File: config.mk
export PLATFORM = ihp-sg13g2
export DESIGN_NAME = cfg_req_width_adapter
export DESIGN_NICKNAME = d
export VERILOG_FILES = /design/src/rtl/cfg_req_width_adapter.sv
export SDC_FILE = /design/constraint.sdc
export NUM_CORES = 1
export LEC_CHECK = 0
export ABC_AREA = 1
export BUFFER_PORTS_ARGS = -buffer_cell sg13g2_buf_2
export CAP_MARGIN = 40
export CORE_MARGIN = 22
export CORE_UTILIZATION = 54
export CTS_CLUSTER_SIZE = 5
export DETAILED_ROUTE_END_ITERATION = 8
export MAX_ROUTING_LAYER = Metal4
export PLACE_DENSITY = 0.88
export SLEW_MARGIN = 25
export SYNTH_ARGS = -nofsm -noshare
export SYNTH_HDL_FRONTEND = slang
export SYNTH_SLANG_ARGS = --single-unit
File: constraint.sdc
create_clock -name clk -period 1.89 [get_ports clk]
set_input_delay 0.378 -clock clk [delete_from_list [all_inputs] [get_ports clk]]
set_output_delay 0.378 -clock clk [all_outputs]
set_load 0.005 [all_outputs]
File: src/rtl/cfg_req_width_adapter.sv
// -----------------------------------------------------------------------------
// cfg_req_width_adapter
//
// Bridges one wide config request (UP_DW data) onto a narrow config target bus
// (DN_DW data) as up to RATIO = UP_DW/DN_DW sequential narrow requests. Beats
// whose byte-enable slice is all zero are skipped. The narrow acks are merged
// into a single wide ack: miss is OR-ed, SAI success is AND-ed, and read data
// is assembled lane by lane. A per-beat timeout turns a missing ack into a miss.
//
// Ports:
//   clk, reset                 clock, synchronous active-high reset
//   up_req_*                   wide request (valid/ready handshake)
//   up_ack_*                   one-cycle merged wide ack
//   dn_req_*                   one-cycle narrow request per issued beat
//   dn_ack_*                   narrow ack (any valid/miss bit counts as an ack)
//   timeout_err                one-cycle pulse when a beat times out
//
// All outputs are registered. Only one wide transaction is in flight at a time.
// -----------------------------------------------------------------------------
module cfg_req_width_adapter #(
    parameter int unsigned UP_DW   = 64,
    parameter int unsigned DN_DW   = 32,
    parameter int unsigned ADDR_W  = 48,
    parameter int unsigned TIMEOUT = 255
) (
    input  logic                 clk,
    input  logic                 reset,

    input  logic                 up_req_valid,
    output logic                 up_req_ready,
    input  logic [3:0]           up_req_opcode,
    input  logic [ADDR_W-1:0]    up_req_addr,
    input  logic [UP_DW/8-1:0]   up_req_be,
    input  logic [UP_DW-1:0]     up_req_data,
    input  logic [7:0]           up_req_sai,
    input  logic [7:0]           up_req_fid,
    input  logic [2:0]           up_req_bar,

    output logic                 up_ack_valid,
    output logic                 up_ack_read_valid,
    output logic                 up_ack_read_miss,
    output logic                 up_ack_write_valid,
    output logic                 up_ack_write_miss,
    output logic                 up_ack_sai_successfull,
    output logic [UP_DW-1:0]     up_ack_data,

    output logic                 dn_req_valid,
    output logic [3:0]           dn_req_opcode,
    output logic [ADDR_W-1:0]    dn_req_addr,
    output logic [DN_DW/8-1:0]   dn_req_be,
    output logic [DN_DW-1:0]     dn_req_data,
    output logic [7:0]           dn_req_sai,
    output logic [7:0]           dn_req_fid,
    output logic [2:0]           dn_req_bar,

    input  logic                 dn_ack_read_valid,
    input  logic                 dn_ack_read_miss,
    input  logic                 dn_ack_write_valid,
    input  logic                 dn_ack_write_miss,
    input  logic                 dn_ack_sai_successfull,
    input  logic [DN_DW-1:0]     dn_ack_data,

    output logic                 timeout_err
);

    localparam int unsigned RATIO  = UP_DW / DN_DW;
    localparam int unsigned UP_BE  = UP_DW / 8;
    localparam int unsigned DN_BE  = DN_DW / 8;
    localparam int unsigned DN_SH  = $clog2(DN_BE);
    localparam int unsigned BEAT_W = (RATIO > 1) ? $clog2(RATIO) : 1;
    localparam int unsigned TO_W   = (TIMEOUT > 1) ? $clog2(TIMEOUT) : 1;

    localparam logic [BEAT_W-1:0] LAST_BEAT = BEAT_W'(RATIO - 1);
    localparam logic [TO_W-1:0]   TO_LAST   = TO_W'((TIMEOUT == 0) ? 0 : TIMEOUT - 1);
    // Clears the byte-offset bits so beats start at the wide-aligned base.
    localparam logic [ADDR_W-1:0] ALIGN_MASK = ~ADDR_W'(UP_BE - 1);

    typedef enum logic [1:0] {
        StIdle,
        StIssue,
        StWait,
        StResp
    } state_e;

    state_e            state_q, state_d;
    logic [BEAT_W-1:0] beat_q, beat_d;
    logic [TO_W-1:0]   to_cnt_q, to_cnt_d;

    // Captured request
    logic [3:0]        op_q, op_d;
    logic [ADDR_W-1:0] addr_q, addr_d;
    logic [UP_BE-1:0]  be_q, be_d;
    logic [UP_DW-1:0]  data_q, data_d;
    logic [7:0]        sai_q, sai_d;
    logic [7:0]        fid_q, fid_d;
    logic [2:0]        bar_q, bar_d;

    // Ack accumulators
    logic              acc_miss_q, acc_miss_d;
    logic              acc_sai_q, acc_sai_d;
    logic [UP_DW-1:0]  acc_data_q, acc_data_d;

    logic              is_rd;
    logic              last_beat;
    logic              ack_any;
    logic              beat_miss;
    logic              advance;
    logic              resp_fire;
    logic              timeout_fire;
    logic [DN_BE-1:0]  cur_be;

    // Next-beat view used to register the narrow request alongside the state
    logic [DN_BE-1:0]  nxt_be;
    logic [DN_DW-1:0]  nxt_data;
    logic [ADDR_W-1:0] nxt_addr;
    logic              dn_fire;

    assign is_rd     = ~op_q[0];
    assign last_beat = (beat_q == LAST_BEAT);
    assign ack_any   = dn_ack_read_valid | dn_ack_read_miss |
                       dn_ack_write_valid | dn_ack_write_miss;
    assign beat_miss = dn_ack_read_miss | dn_ack_write_miss;
    assign cur_be    = DN_BE'(be_q >> (32'(beat_q) * DN_BE));

    // -------------------------------------------------------------------------
    // Next-state logic
    // -------------------------------------------------------------------------
    always_comb begin
        state_d      = state_q;
        beat_d       = beat_q;
        to_cnt_d     = to_cnt_q;
        op_d         = op_q;
        addr_d       = addr_q;
        be_d         = be_q;
        data_d       = data_q;
        sai_d        = sai_q;
        fid_d        = fid_q;
        bar_d        = bar_q;
        acc_miss_d   = acc_miss_q;
        acc_sai_d    = acc_sai_q;
        acc_data_d   = acc_data_q;
        advance      = 1'b0;
        resp_fire    = 1'b0;
        timeout_fire = 1'b0;

        case (state_q)
            StIdle: begin
                // up_req_ready is the registered handshake output itself
                if (up_req_valid && up_req_ready) begin
                    op_d       = up_req_opcode;
                    addr_d     = up_req_addr;
                    be_d       = up_req_be;
                    data_d     = up_req_data;
                    sai_d      = up_req_sai;
                    fid_d      = up_req_fid;
                    bar_d      = up_req_bar;
                    beat_d     = '0;
                    acc_miss_d = 1'b0;
                    acc_sai_d  = 1'b1;
                    acc_data_d = '0;
                    state_d    = StIssue;
                end
            end

            StIssue: begin
                if (cur_be == '0) begin
                    // Empty slice: nothing to send, move on one beat per cycle
                    advance = 1'b1;
                end else begin
                    // The request pulse is already on the bus this cycle
                    to_cnt_d = '0;
                    state_d  = StWait;
                end
            end

            StWait: begin
                if (ack_any) begin
                    acc_miss_d = acc_miss_q | beat_miss;
                    acc_sai_d  = acc_sai_q & dn_ack_sai_successfull;
                    if (is_rd && !beat_miss) begin
                        acc_data_d = acc_data_q |
                                     (UP_DW'(dn_ack_data) << (32'(beat_q) * DN_DW));
                    end
                    advance = 1'b1;
                end else if ((TIMEOUT != 0) && (to_cnt_q == TO_LAST)) begin
                    timeout_fire = 1'b1;
                    acc_miss_d   = 1'b1;
                    advance      = 1'b1;
                end else begin
                    to_cnt_d = to_cnt_q + TO_W'(1);
                end
            end

            StResp: begin
                resp_fire = 1'b1;
                state_d   = StIdle;
            end

            default: state_d = StIdle;
        endcase

        if (advance) begin
            if (last_beat) begin
                state_d = StResp;
            end else begin
                beat_d  = beat_q + BEAT_W'(1);
                state_d = StIssue;
            end
        end
    end

    // Narrow request for the beat the FSM is about to sit on, so dn_req_valid
    // is high exactly during the ISSUE cycle of a non-empty beat.
    always_comb begin
        nxt_be   = DN_BE'(be_d >> (32'(beat_d) * DN_BE));
        nxt_data = DN_DW'(data_d >> (32'(beat_d) * DN_DW));
        nxt_addr = (addr_d & ALIGN_MASK) + (ADDR_W'(beat_d) << DN_SH);
        dn_fire  = (state_d == StIssue) && (nxt_be != '0);
    end

    // -------------------------------------------------------------------------
    // State and captured request
    // -------------------------------------------------------------------------
    always_ff @(posedge clk) begin
        if (reset) begin
            state_q    <= StIdle;
            beat_q     <= '0;
            to_cnt_q   <= '0;
            op_q       <= '0;
            addr_q     <= '0;
            be_q       <= '0;
            data_q     <= '0;
            sai_q      <= '0;
            fid_q      <= '0;
            bar_q      <= '0;
            acc_miss_q <= 1'b0;
            acc_sai_q  <= 1'b0;
            acc_data_q <= '0;
        end else begin
            state_q    <= state_d;
            beat_q     <= beat_d;
            to_cnt_q   <= to_cnt_d;
            op_q       <= op_d;
            addr_q     <= addr_d;
            be_q       <= be_d;
            data_q     <= data_d;
            sai_q      <= sai_d;
            fid_q      <= fid_d;
            bar_q      <= bar_d;
            acc_miss_q <= acc_miss_d;
            acc_sai_q  <= acc_sai_d;
            acc_data_q <= acc_data_d;
        end
    end

    // -------------------------------------------------------------------------
    // Registered outputs
    // -------------------------------------------------------------------------
    always_ff @(posedge clk) begin
        if (reset) begin
            up_req_ready           <= 1'b0;
            up_ack_valid           <= 1'b0;
            up_ack_read_valid      <= 1'b0;
            up_ack_read_miss       <= 1'b0;
            up_ack_write_valid     <= 1'b0;
            up_ack_write_miss      <= 1'b0;
            up_ack_sai_successfull <= 1'b0;
            up_ack_data            <= '0;
            dn_req_valid           <= 1'b0;
            dn_req_opcode          <= '0;
            dn_req_addr            <= '0;
            dn_req_be              <= '0;
            dn_req_data            <= '0;
            dn_req_sai             <= '0;
            dn_req_fid             <= '0;
            dn_req_bar             <= '0;
            timeout_err            <= 1'b0;
        end else begin
            up_req_ready           <= (state_d == StIdle);

            up_ack_valid           <= resp_fire;
            up_ack_read_valid      <= resp_fire & is_rd & ~acc_miss_q;
            up_ack_read_miss       <= resp_fire & is_rd & acc_miss_q;
            up_ack_write_valid     <= resp_fire & ~is_rd & ~acc_miss_q;
            up_ack_write_miss      <= resp_fire & ~is_rd & acc_miss_q;
            up_ack_sai_successfull <= resp_fire & acc_sai_q;
            up_ack_data            <= (resp_fire && is_rd) ? acc_data_q : '0;

            dn_req_valid           <= dn_fire;
            dn_req_opcode          <= dn_fire ? op_d     : '0;
            dn_req_addr            <= dn_fire ? nxt_addr : '0;
            dn_req_be              <= dn_fire ? nxt_be   : '0;
            dn_req_data            <= dn_fire ? nxt_data : '0;
            dn_req_sai             <= dn_fire ? sai_d    : '0;
            dn_req_fid             <= dn_fire ? fid_d    : '0;
            dn_req_bar             <= dn_fire ? bar_d    : '0;

            timeout_err            <= timeout_fire;
        end
    end

endmodule

==> results of run 1 <==
## cells in the mapped netlist
master	n
nor3_1	64
inv_2	1
buf_16	7
nand2b_1	140
nand2_2	11
nand3_1	11
o21ai_1	146
a22oi_1	1
a221oi_1	2
nand2_1	96
inv_1	81
buf_4	15
dfrbpq_1	395
nor2b_1	1
buf_1	45
tiehi	1
nand4_1	1
nor2b_2	3
buf_8	7
nor2_2	5
a21o_1	1
and2_1	3
nor3_2	45
mux2_1	32
nor2_1	229
tielo	1
buf_2	26
a21oi_1	73
inv_4	1
## final cells by class
| class | instances | area share [%] |
|---|---|---|
| Inverter | 83 | 1.15 |
| Timing Repair Buffer | 541 | 12.2 |
| Sequential cell | 395 | 48.5 |
| Tie cell | 397 | 7.23 |
| Multi-Input combinational cell | 864 | 19.9 |
| Clock buffer | 97 | 11.0 |
## layer usage
layer | routed length, um | GRT usage, % | vias up
Metal5 | 0 | - | -
Metal4 | 3820 | 1.07 | 0
Metal3 | 27800 | 16.4 | 491
Metal2 | 38900 | 31.9 | 6094
Metal1 | - | - | 6451
## flip-flops by register name, indices dropped and copies added, names as in the netlist, 32 cells and up
name,flops
dn_req_addr,46
dn_req_data,32
acc_data_q,64
addr_q,45
data_q,64
up_ack_data,64
## power by group
group,internal (mW),total [mW],switching [mW]
clock,7.39,10.4,3.04
sequential,13.4,13.7,0.287
combinational,2.20,5.40,3.20
## worst max-delay path by stage
stage	cells after the start	slack (ns)	to
6_report	15	0.12	dn_req_addr[31]
5_1_grt	15	0.0004	dn_req_addr[45]
3_5_place_dp	17	-0.07	dn_req_addr[29]
2_1_floorplan	15	0.41	dn_req_fid[2]
3_3_place_gp	10	0.06	dn_req_addr[20]
4_1_cts	15	0.07	dn_req_addr[31]
## tightest hold or removal path: cells and delay by family
| kind | cells | cell delay [ns] |
|---|---|---|
| buf+inv | 1 | 0.06 |
| simple gates | 1 | 0.04 |
| compound gates | 1 | 0.05 |
## per-stage QoR
step | cells | utilization [%]
final | 2377 | 74.7
after floorplan | 1839 | -
after global routing | 2377 | 74.7
after CTS | 2377 | 74.7
after detailed placement | 2280 | 66.5
after global placement | 2279 | 66.5
## kinds of logic (layout without fill, tap and decap cells)
kind of cell,after synthesis,in the layout,synth area share [%]
buf+inv,183,721,5.94
mux,32,32,2.00
flops,395,395,66.7
compound gates,223,223,7.03
other cells,2,397,0.0500
simple gates,609,609,18.3
## cell usage in the layout, fill, tap and decap left out
cell type	count
dfrbpq_1	395
nand2_2	11
a221oi_1	2
nand2b_1	140
nor2_2	5
nor2b_1	1
tiehi	395
tielo	2
nand2_1	96
nor3_2	45
inv_1	81
nand3_1	11
nor2b_2	3
a22oi_1	1
buf_4	5
mux2_1	32
buf_2	373
inv_4	1
nand4_1	1
buf_8	15
inv_2	1
and2_1	3
a21oi_1	73
nor3_1	64
o21ai_1	146
a21o_1	1
buf_1	149
buf_16	96
nor2_1	229
==> flow_summary_export.csv, run 1 <==
group,metric,value,unit
worst_setup_path,cp.required,2.16,ns
cts,numClockSinks,395,
synthesis,yosysSeqAreaShare,66.7,%
routing,first_pass_iters,4,
worst_setup_path,cp-startpoint,"state_q[0]",
worst_setup_path,worstSetupPathType,"reg2reg",
routing,drtIter0Drc,823,
placed_design,dp_slack,-0.0672,ns
worst_setup_path,cpLargestDelayFamily,"buffers and inverters",
timing,post-route-min-period,1.77,ns
cts,clockRootBuffer,"buf_8",
worst_setup_path,rr_startpoint,"state_q[0]",
timing,drv_fanout,1,
cts,cts_max_level,4,
timing,fin_crit_sh,93.5,%
worst_setup_path,critPathMaxFanout,8,
cts,clk_latency,0.40,ns
global_routing,grt_pass1_wl,104,mm
timing,fmax,566,MHz
synthesis,syn_area,29000,um^2
routing,routed_wl,70.4,mm
status,violations,"max-fanout violations",
global_routing,grt_max_degree,17,
finish,finalInstanceArea,39900,um^2
placed_design,dp_hpwl,49.4,mm
floorplan,rows,61,
global_routing,grt_usage,16.5,%
worst_setup_path,start_kind,"register",
routing,drt-wirelength-per-cell,29.6,um
cts,cts-hold-fix-buffers,0,
worst_hold_path,min_to,"acc_data_q[33]",
finish,diodes,0,
cts,cts-resized-gates,0,
timing,tns,0,ns
synthesis,synth_cell_types,29,
worst_setup_path,path_buf_inv,7,
finish,drive_above_1_share,23.3,%
global_routing,grt_overflow,0,
power,finalPower,29.5,mW
synthesis,synth_seq_cells,395,
floorplan,io_pins,363,
cts,cts.clk_slew.worst_paths,0.02,ns
finish,syn_to_final_growth,37.4,%
worst_setup_path,timing.rr.end,"dn_req_addr[31]",
timing,tightest_slew,0.276,ns
floorplan,nWellTaps,0,
finish,nFillCells,1913,
timing,rsz0062_at_grt,"false",
floorplan,die_x,276,um
floorplan,dieArea,76100,um^2
global_routing,grt_pass1_vias,13200,
worst_setup_path,worstSetupEndpointType,"register",
power,peakVddDrop,12.4,mV
synthesis,syn_area_per_cell,20.1,um^2
worst_hold_path,min-delay-start,"dn_ack_data[1]",
placed_design,place_area,35500,um^2
worst_setup_path,reg2regPathDepth,15,
timing,hold_ws,0.176,ns
global_routing,antenna_found_initial,0,
synthesis,synthTopCellsByArea,"dfrbpq_1, nor2_1, o21ai_1",
floorplan,initial_core_util,54.4,%
timing,setup_viol,0,
cts,cts_setup_buffers,0,
cts,cts_tree,"done",
worst_setup_path,slowest_stage,"dfrbpq_1",
placed_design,routabilityCongestion,0.747,
worst_setup_path,cp_common_cell,"buf_8",
synthesis,yosys_warnings,1,
floorplan,coreArea,53300,um^2
power,power.density,740,nW/um^2
synthesis,netlist.area_leader.share,66.7,%
routing,ant_nets,0,
timing,slew_headroom,89.0,%
timing,fin_ws,0.123,ns
cts,numCtsBuffers,96,
worst_setup_path,reg2reg_slack,0.12,ns
placed_design,port_buffers,357,
finish,multi_input_area,7920,um^2
timing,hold_viol,0,
worst_hold_path,hp-class,"in2reg",
timing,finClkSkew,0.00990,ns
finish,regArea,19400,um^2
timing,maxSlewViolCount,0,
power,leakage,1210,nW
worst_hold_path,min_path_cells,3,
status,status,"finished with violations",
routing,vias,13000,
cts,clockBufferDepth,3,
floorplan,die_h,276,um
routing,drc,0,
worst_setup_path,cp_cell_sequence,"nor2_2, nand3_1, buf_8, buf_2, buf_1, o21ai_1, nand2_1, nand2_2, nand2_2, nor2_2, buf_8, buf_8, buf_4, buf_2, nor3_1",
run,maxCapViolCount,0,
synthesis,postSynthCellCount,1444,
routing,viasPerCell,5.48,
worst_setup_path,arrival,2.03,ns
finish,nets,2561,
synthesis,synth_area_leader_cell,"dfrbpq_1",
worst_setup_path,critPathMaxStageDelay,0.22,ns
(Power assumes the default switching activity.)
==> inputs of run 2 (changes only) <==
==> constraint.sdc (replaced) <==
create_clock -name clk -period 1.89 [get_ports clk]
set_input_delay 0 -clock clk [delete_from_list [all_inputs] [get_ports clk]]
set_output_delay 0 -clock clk [all_outputs]
set_load 0.005 [all_outputs]
==> flow_summary_export.csv, run 2 (synthesis results as in run 1) <==
group,metric,value,unit
finish,final_cell_mix,"dfrbpq_1, tiehi, buf_2, nor2_1, dlygate4sd3_1",
timing,hold_viol,0,
worst_setup_path,worstSetupPathType,"in2reg",
floorplan,initial_core_util,54.4,%
worst_setup_path,cp_cell_sequence,"dlygate4sd3_1, buf_2, nor2_2, dlygate4sd3_1, nand2_2, nand2_2, nor2b_2, nand3_1, buf_8, nand2_1, nand2_2, nand2_1, nor2_2, buf_2, buf_2, nor3_1",
floorplan,nWellTaps,0,
worst_setup_path,start_kind,"input pin",
placed_design,routabilityCongestion,0.754,
power,leakage,1110,nW
routing,routed_wl,84.5,mm
timing,maxSlewViolCount,0,
cts,cts_tree,"done",
cts,numCtsBuffers,96,
power,seqPwrFrac,45.7,%
power,peakVddDrop,9.69,mV
timing,fin_crit_sh,95.8,%
floorplan,dieArea,76100,um^2
power,pwr-share-comb,19.1,%
finish,diodes,0,
routing,drt-wirelength-per-cell,33.1,um
cts,clk_latency,0.39,ns
global_routing,antenna_found_initial,1,
power,power.density,702,nW/um^2
global_routing,grt_overflow,0,
routing,first_pass_iters,5,
worst_setup_path,worstSetupEndpointType,"register",
timing,drv_fanout,1,
worst_setup_path,slowest_stage,"dlygate4sd3_1",
timing,finClkSkew,0.00969,ns
timing,setup_viol,0,
routing,vias,14800,
floorplan,io_pins,363,
routing,drtIter0Drc,1135,
floorplan,coreArea,53300,um^2
power,intPower,23.1,mW
power,power_frac_clock,35.2,%
global_routing,grt_usage,19.7,%
timing,hold_ws,0.134,ns
timing,fmax,552,MHz
finish,nets,2736,
placed_design,port_buffers,357,
timing,tns,0,ns
placed_design,dp_hpwl,48.8,mm
global_routing,grt_pass1_vias,14900,
routing,viasPerCell,5.79,
status,violations,"max-fanout violations",
run,maxCapViolCount,0,
floorplan,die_h,276,um
cts,cts_max_level,4,
timing,post-route-min-period,1.81,ns
finish,top_regs,"acc_data_q (64), data_q (64), up_ack_data (64)",
cts,clockRootBuffer,"buf_8",
finish,drive_above_1_share,22.4,%
timing,tightest_slew,0.242,ns
worst_setup_path,critPathMaxStageDelay,0.41,ns
routing,drc,0,
global_routing,grt_pass1_wl,123,mm
global_routing,grt_max_degree,17,
finish,fin_util,80.2,%
worst_setup_path,cp.required,2.13,ns
finish,syn_to_final_growth,47.4,%
power,switchingPower,6.98,mW
floorplan,die_x,276,um
finish,finalInstanceArea,42800,um^2
routing,ant_nets,0,
worst_setup_path,critPathMaxFanout,8,
cts,cts.clk_slew.worst_paths,0.02,ns
floorplan,rows,61,
cts,numClockSinks,395,
timing,slew_headroom,90.3,%
placed_design,place_area,35200,um^2
cts,clockBufferDepth,3,
worst_hold_path,hp-class,"in2reg",
power,switching_share,23.2,%
status,status,"finished with violations",
worst_setup_path,arrival,2.05,ns
run 2: cell types whose count changed in the layout (fill, tap and decap cells not counted), sizes merged:
cell         previous run  this run
buf                   638       626
dlygate4sd3             0       187
run 2: critical path: cells and delay by family:
family	cells	cell delay, ns
buffers and inverters	6	1.27
AND/OR/NAND/NOR	10	0.78
run 2: final timing paths:
path,from,to,slack (ns),cells after the start
worst max-delay path,dn_ack_write_valid,dn_req_opcode[2],0.08,16
worst min-delay path,dn_ack_read_miss,acc_data_q[54],0.13,7
worst max register to register,state_q[0],dn_req_addr[36],0.10,12
worst min register to register,acc_data_q[35],up_ack_data[35],0.27,2
run 2: per-stage QoR:
stage                     setup slack, ns  instances  power [mW]
after global placement              0.182       2262        18.4
after CTS                          0.0105       2546        29.4
after floorplan                     0.555       1839        17.4
after detailed placement           0.0876       2262        18.6
after global routing              -0.0289       2552        30.9
final                              0.0785       2552        30.0
run 2: layout make-up:
| cell class | instances | area (um^2) |
|---|---|---|
| Multi-Input combinational cell | 864 | 7940 |
| Timing Repair Buffer | 716 | 7750 |
| Fill cell | 1678 | 10600 |
| Tie cell | 397 | 2880 |
| Inverter | 83 | 459 |
| Clock buffer | 97 | 4380 |
| Sequential cell | 395 | 19400 |
run 2: layer usage:
layer / vias up / wire length, um / global-route usage, %
Metal1: 6811 / - / -
Metal2: 7057 / 45900 / 39.3
Metal4: 0 / 7650 / 1.84
Metal5: - / 0 / -
Metal3: 897 / 30900 / 18.3
run 2: power by group through the flow:
stage	registers, mW	clock network, mW	logic (mW)
floorplan	13.7	0	3.73
global route	13.8	10.9	6.19
global placement	13.7	0	4.68
finish	13.7	10.6	5.75
detailed placement	13.7	0	4.88
CTS	13.7	10.4	5.31
run 2: what timing repair did:
item,CTS,global route
resized for setup,0,28
setup buffers,0,6
hold buffers,187,0
setup endpoints to repair,0,119
endpoints found under the hold margin,313,0
==> inputs of run 3 (changes only) <==
Settings changed: CELL_PAD_IN_SITES_DETAIL_PLACEMENT from default to 1, CELL_PAD_IN_SITES_GLOBAL_PLACEMENT from default to 1, CORE_UTILIZATION 54 to 44, CTS_CLUSTER_SIZE 5 to 8.
==> flow_summary_export.csv, run 3 (synthesis results as in run 1) <==
group,metric,value,unit
status,status,"finished clean",
routing,first_pass_iters,5,
power,power.density,650,nW/um^2
routing,routed_wl,90.3,mm
placed_design,dp_hpwl,54.6,mm
timing,fin_crit_sh,94.3,%
cts,cts_tree,"done",
worst_setup_path,slowest_stage,"dfrbpq_1",
floorplan,initial_core_util,44.7,%
timing,hold_viol,0,
floorplan,nWellTaps,0,
worst_setup_path,worstSetupEndpointType,"register",
finish,nets,2692,
run,maxCapViolCount,0,
finish,nFillCells,4002,
cts,cts_max_level,3,
cts,cts.clk_slew.worst_paths,0.03,ns
timing,post-route-min-period,1.78,ns
finish,diodes,0,
power,switching_share,24.2,%
power,intPower,20.2,mW
routing,vias,14300,
worst_setup_path,cp.required,2.07,ns
power,switchingPower,6.46,mW
floorplan,rows,67,
power,power_frac_clock,27.4,%
global_routing,grt_pass1_vias,14700,
timing,fmax,561,MHz
placed_design,routabilityCongestion,0.722,
global_routing,grt_usage,17.7,%
finish,final_cell_mix,"dfrbpq_1, tiehi, buf_2, nor2_1, dlygate4sd3_1",
cts,clockBufferDepth,3,
timing,finClkSkew,0.0143,ns
timing,maxSlewViolCount,0,
finish,syn_to_final_growth,41.4,%
placed_design,port_buffers,357,
routing,viasPerCell,5.70,
worst_setup_path,critPathMaxFanout,8,
worst_setup_path,cp_common_cell,"buf_1",
worst_setup_path,critPathMaxStageDelay,0.24,ns
worst_setup_path,worstSetupPathType,"reg2reg",
timing,drv_fanout,0,
floorplan,die_h,301,um
worst_setup_path,cp_cell_sequence,"nor2_2, nand3_1, buf_4, buf_1, buf_2, buf_1, buf_1, buf_2, o21ai_1, nor3_1",
finish,top_regs,"acc_data_q (64), data_q (64), up_ack_data (64)",
timing,fin_ws,0.108,ns
global_routing,grt_overflow,0,
routing,drt-wirelength-per-cell,35.9,um
floorplan,dieArea,90500,um^2
power,finalPower,26.7,mW
power,peakVddDrop,7.64,mV
placed_design,dp_slack,0.0287,ns
worst_setup_path,start_kind,"register",
finish,drive_above_1_share,21.1,%
floorplan,die_x,301,um
timing,tightest_slew,0.289,ns
placed_design,place_area,35200,um^2
finish,regArea,19400,um^2
cts,numCtsBuffers,59,
routing,drtIter0Drc,1005,
global_routing,grt_pass1_wl,129,mm
timing,setup_viol,0,
cts,numClockSinks,395,
worst_setup_path,arrival,1.96,ns
floorplan,coreArea,64900,um^2
timing,slew_headroom,88.5,%
routing,drc,0,
placed_design,placedCellCount,2262,
global_routing,antenna_found_initial,0,
cts,clk_latency,0.35,ns
power,leakage,1520,nW
finish,multi_input_area,7950,um^2
cts,clockRootBuffer,"buf_8",
floorplan,io_pins,363,
global_routing,grt_max_degree,9,
worst_hold_path,hp-class,"in2reg",
finish,finalInstanceArea,41000,um^2
power,pwr-share-comb,21.1,%
finish,fin_cells,2514,
routing,ant_nets,0,
power,seqPwrFrac,51.5,%
-- run 3: changes by cell type in the layout (fill, tap and decap cells not counted), moves of 2 or more --
cell and delta:
buf_1 +12, dlygate4sd3_1 -9, buf_16 -39, nor2_2 -2, nor3_1 -2, nor3_2 +2
buf_2 -7, nor2_1 +2, buf_8 +6
-- run 3: cell type report --
cell class / instances / share of cell area [%]
flip-flops and latches: 395 / 47.2
multi-input cells: 864 / 19.4
repair buffers: 709 / 18.5
tie cells: 397 / 7.03
clock buffers: 66 / 6.82
inverters: 83 / 1.12
-- run 3: repair_timing --
item                       4_1_cts  5_1_grt
resized for setup                0       13
setup buffers                    1        7
hold endpoints to repair       293        1
pin swaps                        0        3
hold buffers                   177        1
setup endpoints to repair        1      110
-- run 3: worst paths after layout --
check                        start              end  slack (ns)  cells after the start
hold / removal    dn_ack_read_miss       acc_miss_q        0.06                      5
setup / recovery        state_q[0]  dn_req_addr[39]        0.11                     10
setup reg to reg        state_q[0]  dn_req_addr[39]        0.11                     10
hold reg to reg     acc_data_q[19]  up_ack_data[19]        0.28                      2
-- run 3: power groups by stage --
stage          combinational, mW  sequential [mW]  clock (mW)
2_1_floorplan               3.73             13.7           0
3_3_place_gp                4.67             13.7           0
3_5_place_dp                4.89             13.8           0
4_1_cts                     5.23             13.7        7.20
5_1_grt                     6.09             13.8        7.65
6_report                    5.62             13.7        7.31
-- run 3: routing by layer --
layer	track usage [%]	routed length, um	vias to the layer above
Metal1	-	-	6720
Metal2	36.2	52600	7112
Metal3	16.0	32400	508
Metal4	1.40	5290	0
Metal5	-	0	-
-- run 3: worst max-delay path: cells and delay by family (launching register included) --
family / cells / cell delay, ns
AO/OA/AOI/OAI: 1 / 0.12
buffers and inverters: 6 / 0.95
flip-flops: 1 / 0.24
AND/OR/NAND/NOR: 3 / 0.30
-- run 3: metrics by stage --
stage	TNS, ns	hold WS [ns]	util [%]
final	0	0.0626	63.2
after global routing	-0.140	0.0410	63.2
after CTS	0	0.0105	63.0
after detailed placement	0	0.184	54.2
after global placement	0	0.181	54.2
after floorplan	0	0.107	-
